`config.mk`:
```
export PLATFORM = ihp-sg13g2
export DESIGN_NAME = alu_share_arbiter_flat
export DESIGN_NICKNAME = d
export VERILOG_FILES = /design/src/rtl/alu_share_arbiter_if.sv /design/src/rtl/alu_share_arbiter.sv /design/src/flat_wrapper.sv
export SDC_FILE = /design/constraint.sdc
export NUM_CORES = 1
export LEC_CHECK = 0
export BUFFER_PORTS_ARGS = -buffer_cell sg13g2_buf_2
export CAP_MARGIN = 10
export CORE_UTILIZATION = 51
export CTS_CLUSTER_DIAMETER = 40
export DETAILED_ROUTE_END_ITERATION = 8
export PLACE_DENSITY = 0.83
export RECOVER_POWER = 50
export SLEW_MARGIN = 20
export SYNTH_ARGS = -nofsm -noshare
export SYNTH_HDL_FRONTEND = slang
export SYNTH_SLANG_ARGS = --single-unit
```
`constraint.sdc`:
```
create_clock -name clk -period 1 [get_ports clk]
set_clock_uncertainty 0.05 [all_clocks]
set_input_delay 0 -clock clk [delete_from_list [all_inputs] [get_ports clk]]
set_output_delay 0 -clock clk [all_outputs]
set_load 0.05 [all_outputs]
```
`src/rtl/alu_share_arbiter_if.sv`:
```
// Purpose: bundles the two requester channels, the shared response channel and
// the ALU-side wires of alu_share_arbiter.
// Modports:
//   slave  - the arbiter: takes requests and response-ready, drives ready/valid/result/ALU.
//   master - the requesters: drive requests and response-ready, observe the rest.
//   alu    - the combinational ALU: takes control/operands, returns result and zero flag.
interface alu_share_arbiter_if #(
  parameter int unsigned DATA_W = 32,
  parameter int unsigned CTRL_W = 5
);
  // requester 0 (main datapath)
  logic              req0_valid;
  logic              req0_ready;
  logic [CTRL_W-1:0] req0_op;
  logic [DATA_W-1:0] req0_a;
  logic [DATA_W-1:0] req0_b;
  // requester 1 (auxiliary unit)
  logic              req1_valid;
  logic              req1_ready;
  logic [CTRL_W-1:0] req1_op;
  logic [DATA_W-1:0] req1_a;
  logic [DATA_W-1:0] req1_b;
  // responses
  logic              rsp0_valid;
  logic              rsp0_ready;
  logic              rsp1_valid;
  logic              rsp1_ready;
  logic [DATA_W-1:0] rsp_result;
  logic              rsp_zero;
  // ALU side
  logic [CTRL_W-1:0] alu_ctrl;
  logic [DATA_W-1:0] alu_in1;
  logic [DATA_W-1:0] alu_in2;
  logic [DATA_W-1:0] alu_result;
  logic              alu_zero;
  // status
  logic              busy;

  modport slave (
    input  req0_valid, req0_op, req0_a, req0_b,
    input  req1_valid, req1_op, req1_a, req1_b,
    input  rsp0_ready, rsp1_ready,
    input  alu_result, alu_zero,
    output req0_ready, req1_ready,
    output rsp0_valid, rsp1_valid, rsp_result, rsp_zero,
    output alu_ctrl, alu_in1, alu_in2,
    output busy
  );

  modport master (
    output req0_valid, req0_op, req0_a, req0_b,
    output req1_valid, req1_op, req1_a, req1_b,
    output rsp0_ready, rsp1_ready,
    input  req0_ready, req1_ready,
    input  rsp0_valid, rsp1_valid, rsp_result, rsp_zero,
    input  busy
  );

  modport alu (
    input  alu_ctrl, alu_in1, alu_in2,
    output alu_result, alu_zero
  );
endinterface

```
`src/rtl/alu_share_arbiter.sv`:
```
// Purpose: shares one combinational ALU between a main datapath requester (0)
// and an auxiliary requester (1). Round-robin arbitration in IDLE, operands
// registered on handshake, ALU driven for exactly one EXEC cycle, result held
// in RESP until the granted requester accepts it.
// Ports:
//   clk    - clock, all state updates on rising edge
//   rst_n  - synchronous active-low reset
//   bus    - alu_share_arbiter_if.slave: request/response channels, ALU wires, busy
module alu_share_arbiter #(
  parameter int unsigned      DATA_W   = 32,
  parameter int unsigned      CTRL_W   = 5,
  parameter logic [CTRL_W-1:0] NOP_CODE = '0
) (
  input  logic                clk,
  input  logic                rst_n,
  alu_share_arbiter_if.slave  bus
);

  typedef enum logic [1:0] {
    IDLE = 2'd0,
    EXEC = 2'd1,
    RESP = 2'd2
  } state_t;

  state_t            state;
  logic              prio;
  logic              grant;
  logic [CTRL_W-1:0] opReg;
  logic [DATA_W-1:0] aReg;
  logic [DATA_W-1:0] bReg;
  logic [DATA_W-1:0] resultReg;
  logic              zeroReg;

  logic              pick;
  logic              ready0;
  logic              ready1;
  logic              grantReady;

  // Winner selection: a lone requester wins, a tie goes to prio.
  assign pick = (bus.req0_valid && bus.req1_valid) ? prio : bus.req1_valid;

  // Ready only in IDLE and only toward the selected, valid requester.
  assign ready0 = (state == IDLE) && bus.req0_valid && !pick;
  assign ready1 = (state == IDLE) && bus.req1_valid && pick;

  // Response-ready of the requester currently owning the result.
  assign grantReady = grant ? bus.rsp1_ready : bus.rsp0_ready;

  // Control and datapath state.
  always_ff @(posedge clk) begin
    if (!rst_n) begin
      state     <= IDLE;
      prio      <= 1'b0;
      grant     <= 1'b0;
      opReg     <= '0;
      aReg      <= '0;
      bReg      <= '0;
      resultReg <= '0;
      zeroReg   <= 1'b0;
    end else begin
      case (state)
        IDLE: begin
          if (ready0 || ready1) begin
            opReg <= pick ? bus.req1_op : bus.req0_op;
            aReg  <= pick ? bus.req1_a  : bus.req0_a;
            bReg  <= pick ? bus.req1_b  : bus.req0_b;
            grant <= pick;
            state <= EXEC;
          end
        end
        EXEC: begin
          resultReg <= bus.alu_result;
          zeroReg   <= bus.alu_zero;
          state     <= RESP;
        end
        RESP: begin
          // Priority flips only when a response completes.
          if (grantReady) begin
            prio  <= ~grant;
            state <= IDLE;
          end
        end
        default: state <= IDLE;
      endcase
    end
  end

  // ALU sees operands only in EXEC; NOP with zero operands otherwise.
  always_comb begin
    bus.alu_ctrl = NOP_CODE;
    bus.alu_in1  = '0;
    bus.alu_in2  = '0;
    if (state == EXEC) begin
      bus.alu_ctrl = opReg;
      bus.alu_in1  = aReg;
      bus.alu_in2  = bReg;
    end
  end

  assign bus.req0_ready = ready0;
  assign bus.req1_ready = ready1;
  assign bus.rsp0_valid = (state == RESP) && !grant;
  assign bus.rsp1_valid = (state == RESP) && grant;
  assign bus.rsp_result = resultReg;
  assign bus.rsp_zero   = zeroReg;
  assign bus.busy       = (state != IDLE);

endmodule
```
`src/flat_wrapper.sv`:
```
// flat-port wrapper written by rule: the top's interface ports become plain ports
module alu_share_arbiter_flat 
#(
  parameter int unsigned      DATA_W   = 32,
  parameter int unsigned      CTRL_W   = 5,
  parameter logic [CTRL_W-1:0] NOP_CODE = '0
)
  (clk, rst_n, bus_req0_valid, bus_req0_op, bus_req0_a, bus_req0_b, bus_req1_valid, bus_req1_op, bus_req1_a, bus_req1_b, bus_rsp0_ready, bus_rsp1_ready, bus_alu_result, bus_alu_zero, bus_req0_ready, bus_req1_ready, bus_rsp0_valid, bus_rsp1_valid, bus_rsp_result, bus_rsp_zero, bus_alu_ctrl, bus_alu_in1, bus_alu_in2, bus_busy);
  alu_share_arbiter_if #(.DATA_W(DATA_W), .CTRL_W(CTRL_W)) bus_i ();
  input  logic clk;
  input  logic rst_n;
  input wire logic [$bits(bus_i.req0_valid)-1:0] bus_req0_valid;
  input wire logic [$bits(bus_i.req0_op)-1:0] bus_req0_op;
  input wire logic [$bits(bus_i.req0_a)-1:0] bus_req0_a;
  input wire logic [$bits(bus_i.req0_b)-1:0] bus_req0_b;
  input wire logic [$bits(bus_i.req1_valid)-1:0] bus_req1_valid;
  input wire logic [$bits(bus_i.req1_op)-1:0] bus_req1_op;
  input wire logic [$bits(bus_i.req1_a)-1:0] bus_req1_a;
  input wire logic [$bits(bus_i.req1_b)-1:0] bus_req1_b;
  input wire logic [$bits(bus_i.rsp0_ready)-1:0] bus_rsp0_ready;
  input wire logic [$bits(bus_i.rsp1_ready)-1:0] bus_rsp1_ready;
  input wire logic [$bits(bus_i.alu_result)-1:0] bus_alu_result;
  input wire logic [$bits(bus_i.alu_zero)-1:0] bus_alu_zero;
  output wire logic [$bits(bus_i.req0_ready)-1:0] bus_req0_ready;
  output wire logic [$bits(bus_i.req1_ready)-1:0] bus_req1_ready;
  output wire logic [$bits(bus_i.rsp0_valid)-1:0] bus_rsp0_valid;
  output wire logic [$bits(bus_i.rsp1_valid)-1:0] bus_rsp1_valid;
  output wire logic [$bits(bus_i.rsp_result)-1:0] bus_rsp_result;
  output wire logic [$bits(bus_i.rsp_zero)-1:0] bus_rsp_zero;
  output wire logic [$bits(bus_i.alu_ctrl)-1:0] bus_alu_ctrl;
  output wire logic [$bits(bus_i.alu_in1)-1:0] bus_alu_in1;
  output wire logic [$bits(bus_i.alu_in2)-1:0] bus_alu_in2;
  output wire logic [$bits(bus_i.busy)-1:0] bus_busy;
  assign bus_i.req0_valid = bus_req0_valid;
  assign bus_i.req0_op = bus_req0_op;
  assign bus_i.req0_a = bus_req0_a;
  assign bus_i.req0_b = bus_req0_b;
  assign bus_i.req1_valid = bus_req1_valid;
  assign bus_i.req1_op = bus_req1_op;
  assign bus_i.req1_a = bus_req1_a;
  assign bus_i.req1_b = bus_req1_b;
  assign bus_i.rsp0_ready = bus_rsp0_ready;
  assign bus_i.rsp1_ready = bus_rsp1_ready;
  assign bus_i.alu_result = bus_alu_result;
  assign bus_i.alu_zero = bus_alu_zero;
  assign bus_req0_ready = bus_i.req0_ready;
  assign bus_req1_ready = bus_i.req1_ready;
  assign bus_rsp0_valid = bus_i.rsp0_valid;
  assign bus_rsp1_valid = bus_i.rsp1_valid;
  assign bus_rsp_result = bus_i.rsp_result;
  assign bus_rsp_zero = bus_i.rsp_zero;
  assign bus_alu_ctrl = bus_i.alu_ctrl;
  assign bus_alu_in1 = bus_i.alu_in1;
  assign bus_alu_in2 = bus_i.alu_in2;
  assign bus_busy = bus_i.busy;
  alu_share_arbiter #(.DATA_W(DATA_W), .CTRL_W(CTRL_W), .NOP_CODE(NOP_CODE)) u_core (.clk(clk), .rst_n(rst_n), .bus(bus_i));
endmodule
```
==> results.yml, run 1 <==
outcome:
  status: "finished with violations"
  violations: "max-fanout violations, negative setup slack"
timing:
  rsz0062_at_grt: "true"
  period_minus_slack_ns: 1.30
  period_share_pct: 130
  hold_viol: 0
  slew-limit-headroom_pct: 87.9
  slew_violations: 0
  drv_fanout: 1
  worst_slew_pin_slew_ns: 0.304
  holdWs_ns: 0.0178
  fin_setup_tns_ns: -30.95
  clock.fmax_mhz: 769
  worst_slack_ns: -0.300
  setup_viol: 176
logic_synthesis:
  avgSynthCellArea_um2: 15.8
  ys_warn_count: 1
  synth.cell_area_um2: 11700
  synth_top_area_share_pct: 44.5
  syn_inst: 738
  ys_seq_elements: 106
  ys_types: 25
  yosysTopAreaCell: "dfrbpq_1"
  synth_common_cells: "138 x a221oi_1, 106 x dfrbpq_1, 71 x o21ai_1"
  synth-main-ff-cell: "dfrbpq_1"
  synth.area.top_cells: "dfrbpq_1 45%, a221oi_1 17%, o21ai_1 5.5%"
  seq_area_frac_synth_pct: 44.5
  yosysMostFrequentCell: "a221oi_1"
route:
  drc: 0
  viasPerCell: 7.22
  via_count: 10200
  drt-pass1-iter-count: 5
  detail-route-antenna-nets: 0
  drt-initial-drc-count: 1737
  routed_wirelength_um: 59800
  wl_per_cell_um: 42.2
min_path:
  hp-class: "in -> reg"
pwr:
  vdd_drop_max_mv: 18.0
  power_density_nw_per_um2: 731
  total_power_mw: 15.6
  p_leak_nw: 383
cts:
  clockRootBuffer: "buf_8"
  cts_inserted_buffers: 17
  worstSkewPairLatency_ns: 0.30
  cts_max_level: 4
  cts_buffer_depth: 2
  clk_pin_slew_ns: 0.03
  cts.sinks: 106
  cts_tree: "built"
job:
  cap_violations: 0
floorplan:
  die_h_um: 186
  coreArea_um2: 22200
  die-area_um2: 34700
  num_io_pins: 284
  start_util_pct: 52.5
  num_rows: 39
  die_x_um: 186
  num_tap_cells: 0
cells_and_area:
  final_util_pct: 96.0
  multi_input_area_um2: 5120
  n_fill_cell: 325
  nets: 1590
  layout.cells.non_filler: 1417
  drive_above_1_share_pct: 35.1
  design_area_um2: 21300
  area_delta_synth_final_pct: 82.8
  final-seq-area_um2: 5190
  antennaDiodeCount: 0
placement:
  gp_congestion: 0.597
  placed_area_um2: 15500
  dp_hpwl_um: 27300
  io_buffers: 283
  dp_cells: 1209
  place_ws_ns: -0.0612
setup_path:
  worstSetupStartpointType: "register"
  slowest_stage: "dfrbpq_1"
  cp_cell_sequence: "buf_1 -> nor2_2 -> buf_2 -> nand3_1 -> buf_2 -> buf_1 -> buf_1 -> buf_1 -> a21oi_1"
  crit_fanout: 3
  crit_type: "reg -> reg"
  cp_num_buf_inv: 6
  crit_top_cell: "buf_1"
  cp_data_required_time_ns: 1.12
  worstPathArrival_ns: 1.42
  cpPeakStageDelay_ns: 0.19
  end_kind: "register"
  crit_family: "buffers and inverters"
grt:
  grt_pass1_wl_um: 74500
  grt_pass1_vias: 9066
  track_usage_pct: 19.6
  grt_max_degree: 17
  antenna_found_initial: 0
  overflow: 0
-- cells in the final DEF, fill, tap and decap left out --
| cell | instances |
|---|---|
| buf_2 | 233 |
| dlygate4sd3_1 | 163 |
| a221oi_1 | 138 |
| buf_8 | 123 |
| dfrbpq_1 | 106 |
| tiehi | 106 |
| buf_1 | 95 |
| inv_1 | 76 |
| o21ai_1 | 71 |
| and2_1 | 69 |
| nor2_2 | 67 |
| nand2_1 | 59 |
| a21oi_1 | 26 |
| buf_16 | 25 |
| buf_4 | 19 |
| a21oi_2 | 10 |
| nand2_2 | 9 |
| nor2_1 | 3 |
| nor2b_2 | 3 |
| nand2b_2 | 2 |
| inv_8 | 2 |
| nand3_1 | 2 |
| and3_1 | 2 |
| inv_2 | 2 |
| nor2b_1 | 2 |
| and2_2 | 1 |
| nor3_2 | 1 |
| nor4_2 | 1 |
| nand2b_1 | 1 |
-- area by class of cell --
cell class,count,area share [%]
Multi-Input combinational cell,467,24.0
Sequential cell,106,24.4
Tie cell,106,3.61
Clock buffer,17,3.51
Timing Repair Buffer,641,42.3
Inverter,74,2.03
Clock inverter,6,0.153
-- what timing repair did --
| action | CTS | global route |
|---|---|---|
| pin swaps | 30 | 60 |
| setup buffers | 19 | 8 |
| hold buffers | 161 | 2 |
| endpoints found under the hold margin | 104 | 2 |
| setup endpoints to repair | 110 | 178 |
| gates resized for setup | 238 | 118 |
-- report_power, final --
group	switching, mW	internal, mW
clock	1.43	2.41
combinational	2.75	2.33
sequential	0.182	6.48
-- routing by layer --
metal   vias to the layer above  global-route usage [%]  routed length (µm)
Metal1                     3960                       -                   -
Metal2                     4880                    52.4               26400
Metal3                     1362                    24.4               21500
Metal4                       34                    5.17               11900
Metal5                        -                  0.0411                 100
-- worst register-to-register path, stage delays in order, from the launching register on --
cell	delay [ns]
dfrbpq_1	0.19
buf_1	0.09
nor2_2	0.12
buf_2	0.12
nand3_1	0.16
buf_2	0.14
buf_1	0.08
buf_1	0.07
buf_1	0.08
a21oi_1	0.09
-- cells by family (layout without fill, tap and decap cells) --
kind of cell	after synthesis	count (layout)	share of synthesized area, %
AO/OA/AOI/OAI	245	245	25.5
AND/OR/NAND/NOR	222	222	15.3
buffers and inverters	164	738	14.6
flip-flops	106	106	44.5
other	1	106	0.0622
-- flip-flops by register name, indices dropped and copies added, names as in the netlist --
register	count
u_core.aReg	32
u_core.bReg	32
u_core.bus.rsp_result	32
u_core.bus.rsp_zero	1
u_core.grant	1
u_core.opReg	5
u_core.prio	1
u_core.state	2
-- final timing paths --
check	from	end	slack (ns)	cells past startpoint
worst max-delay path	u_core.state[1]$_SDFFE_PN0P_	u_core.grant$_SDFFE_PN0P_	-0.30	9
worst min-delay path	bus_req1_op[0]	u_core.opReg[0]$_SDFFE_PN0P_	0.02	4
worst max register to register	u_core.state[1]$_SDFFE_PN0P_	u_core.grant$_SDFFE_PN0P_	-0.30	9
worst min register to register	u_core.bus.rsp_result[22]$_SDFFE_PN0P_	u_core.bus.rsp_result[22]$_SDFFE_PN0P_	0.26	2
Note: power is estimated with default switching activity, not from simulation.
==> inputs of run 2 (changes only) <==
--- a/config.mk
+++ b/config.mk
@@ -12,7 +12,7 @@
 export DETAILED_ROUTE_END_ITERATION = 8
 export PLACE_DENSITY = 0.83
 export RECOVER_POWER = 50
-export SLEW_MARGIN = 20
+export SLEW_MARGIN = 30
 export SYNTH_ARGS = -nofsm -noshare
 export SYNTH_HDL_FRONTEND = slang
 export SYNTH_SLANG_ARGS = --single-unit
==> constraint.sdc (replaced) <==
create_clock -name clk -period 1.5 [get_ports clk]
set_clock_uncertainty 0.05 [all_clocks]
set_input_delay 0 -clock clk [delete_from_list [all_inputs] [get_ports clk]]
set_output_delay 0 -clock clk [all_outputs]
set_load 0.05 [all_outputs]
==> run 2 against run 1 <==
The flow finishes with violations (max-fanout violations); via count down 18%; clock-buffer cell count unchanged; clock power down 35%; sequential share of layout area up 4.2 points; power down 41%; non-clock buffer count down 48; first-iteration DRC count down 44%; sequential power down 34%; cell count down 3.4%; utilization down 14 points; highest routed layer unchanged.
==> results.yml, run 2 (synthesized netlist as in run 1, its figures left out) <==
grt:
  overflow: 0
  grt_pass1_wl_um: 61800
  grt_max_degree: 17
  grt_pass1_vias: 8117
  antenna_found_initial: 0
  track_usage_pct: 15.9
cells_and_area:
  area_delta_synth_final_pct: 56.2
  antennaDiodeCount: 0
  design_area_um2: 18200
  drive_above_1_share_pct: 22.6
  final_common_cell: "buf_2"
  layout_common_cells: "276 x buf_2, 156 x buf_1, 153 x dlygate4sd3_1"
  nets: 1542
  layout.cells.non_filler: 1369
timing:
  worst_slack_ns: 0.0659
  period_minus_slack_ns: 1.43
  setup_viol: 0
  period_share_pct: 95.6
  drv_fanout: 1
  clock.fmax_mhz: 697
  worst_slew_pin_slew_ns: 0.300
  slew-limit-headroom_pct: 88.0
  hold_viol: 0
  holdWs_ns: 0.00336
  slew_violations: 0
placement:
  place_ws_ns: 0.256
  dp_hpwl_um: 26600
  io_buffers: 283
  gp_congestion: 0.590
  placed_area_um2: 14900
  dp_cells: 1187
route:
  detail-route-antenna-nets: 0
  viasPerCell: 6.14
  via_count: 8412
  drc: 0
  routed_wirelength_um: 41900
  drt-initial-drc-count: 969
  drt-pass1-iter-count: 5
  wl_per_cell_um: 30.6
cts:
  clk_pin_slew_ns: 0.03
  cts.sinks: 106
  cts_buffer_depth: 2
  cts_max_level: 4
  cts_tree: "built"
  worstSkewPairLatency_ns: 0.30
  cts_inserted_buffers: 17
  clockRootBuffer: "buf_8"
pwr:
  seqPwrFrac_pct: 48.0
  vdd_drop_max_mv: 9.00
  p_leak_nw: 428
  power.internal_mw: 6.84
  power_density_nw_per_um2: 504
  combPwrFrac_pct: 25.0
  swShare_pct: 25.5
  pwr-share-clk_pct: 27.1
  p_sw_mw: 2.35
floorplan:
  num_rows: 39
  die_h_um: 186
  coreArea_um2: 22200
  die-area_um2: 34700
  num_tap_cells: 0
  num_io_pins: 284
  start_util_pct: 52.5
  die_x_um: 186
setup_path:
  crit_type: "reg -> reg"
  worstPathArrival_ns: 1.56
  cp_data_required_time_ns: 1.63
  crit_fanout: 8
  end_kind: "register"
  worstSetupStartpointType: "register"
job:
  cap_violations: 0
outcome:
  status: "finished with violations"
  violations: "max-fanout violations"
min_path:
  hp-class: "in -> reg"
run 2: timing repair:
action	4_1_cts	5_1_grt
setup buffers	0	6
setup endpoints to repair	0	54
hold buffers	156	0
gates resized for setup	0	13
endpoints found under the hold margin	104	0
run 2: path summary, 6_finish.rpt:
| kind | cells past startpoint | from | endpoint | slack (ns) |
|---|---|---|---|---|
| setup / recovery | 6 | u_core.state[0]$_SDFFE_PN0P_ | u_core.bReg[16]$_SDFFE_PN0P_ | 0.07 |
| hold / removal | 4 | bus_req1_b[21] | u_core.bReg[21]$_SDFFE_PN0P_ | 0.003 |
| setup reg to reg | 6 | u_core.state[0]$_SDFFE_PN0P_ | u_core.bReg[16]$_SDFFE_PN0P_ | 0.07 |
| hold reg to reg | 2 | u_core.bus.rsp_result[26]$_SDFFE_PN0P_ | u_core.bus.rsp_result[26]$_SDFFE_PN0P_ | 0.26 |
run 2: worst max-delay path, cell delays in order (launching register included):
cell and delay (ns):
dfrbpq_1 0.21, nor2_2 0.14, o21ai_1 0.09, buf_4 0.12, buf_1 0.12, a221oi_1 0.18, dlygate4sd3_1 0.41
run 2: power groups by stage:
| stage | registers [mW] | clock network, mW | logic, mW |
|---|---|---|---|
| floorplan | 4.53 | 0 | 1.30 |
| global placement | 4.41 | 0 | 1.85 |
| detailed placement | 4.43 | 0 | 1.89 |
| CTS | 4.39 | 2.49 | 2.19 |
| global route | 4.42 | 2.61 | 2.46 |
| finish | 4.40 | 2.48 | 2.29 |
run 2: through the flow:
step	utilization, %	total power [mW]	TNS, ns
final	82.0	9.18	0
after floorplan	-	5.83	0
after global routing	82.0	9.49	-0.00700
after detailed placement	67.1	6.31	0
after global placement	67.1	6.27	0
after CTS	82.1	9.07	0
run 2: area by class of cell:
type | instances | area, µm²
Tie cell | 106 | 769
Timing Repair Buffer | 593 | 6280
Multi-Input combinational cell | 467 | 4760
Clock inverter | 6 | 32.7
Fill cell | 797 | 4010
Inverter | 74 | 425
Sequential cell | 106 | 5190
Clock buffer | 17 | 749
run 2: routing by layer:
| layer | routed length, µm | global-route usage [%] | share of wire (%) |
|---|---|---|---|
| Metal3 | 16500 | 21.8 | 39 |
| Metal2 | 20800 | 41.4 | 50 |
| Metal4 | 4490 | 2.79 | 11 |
| Metal5 | 156 | 0 | 0.37 |
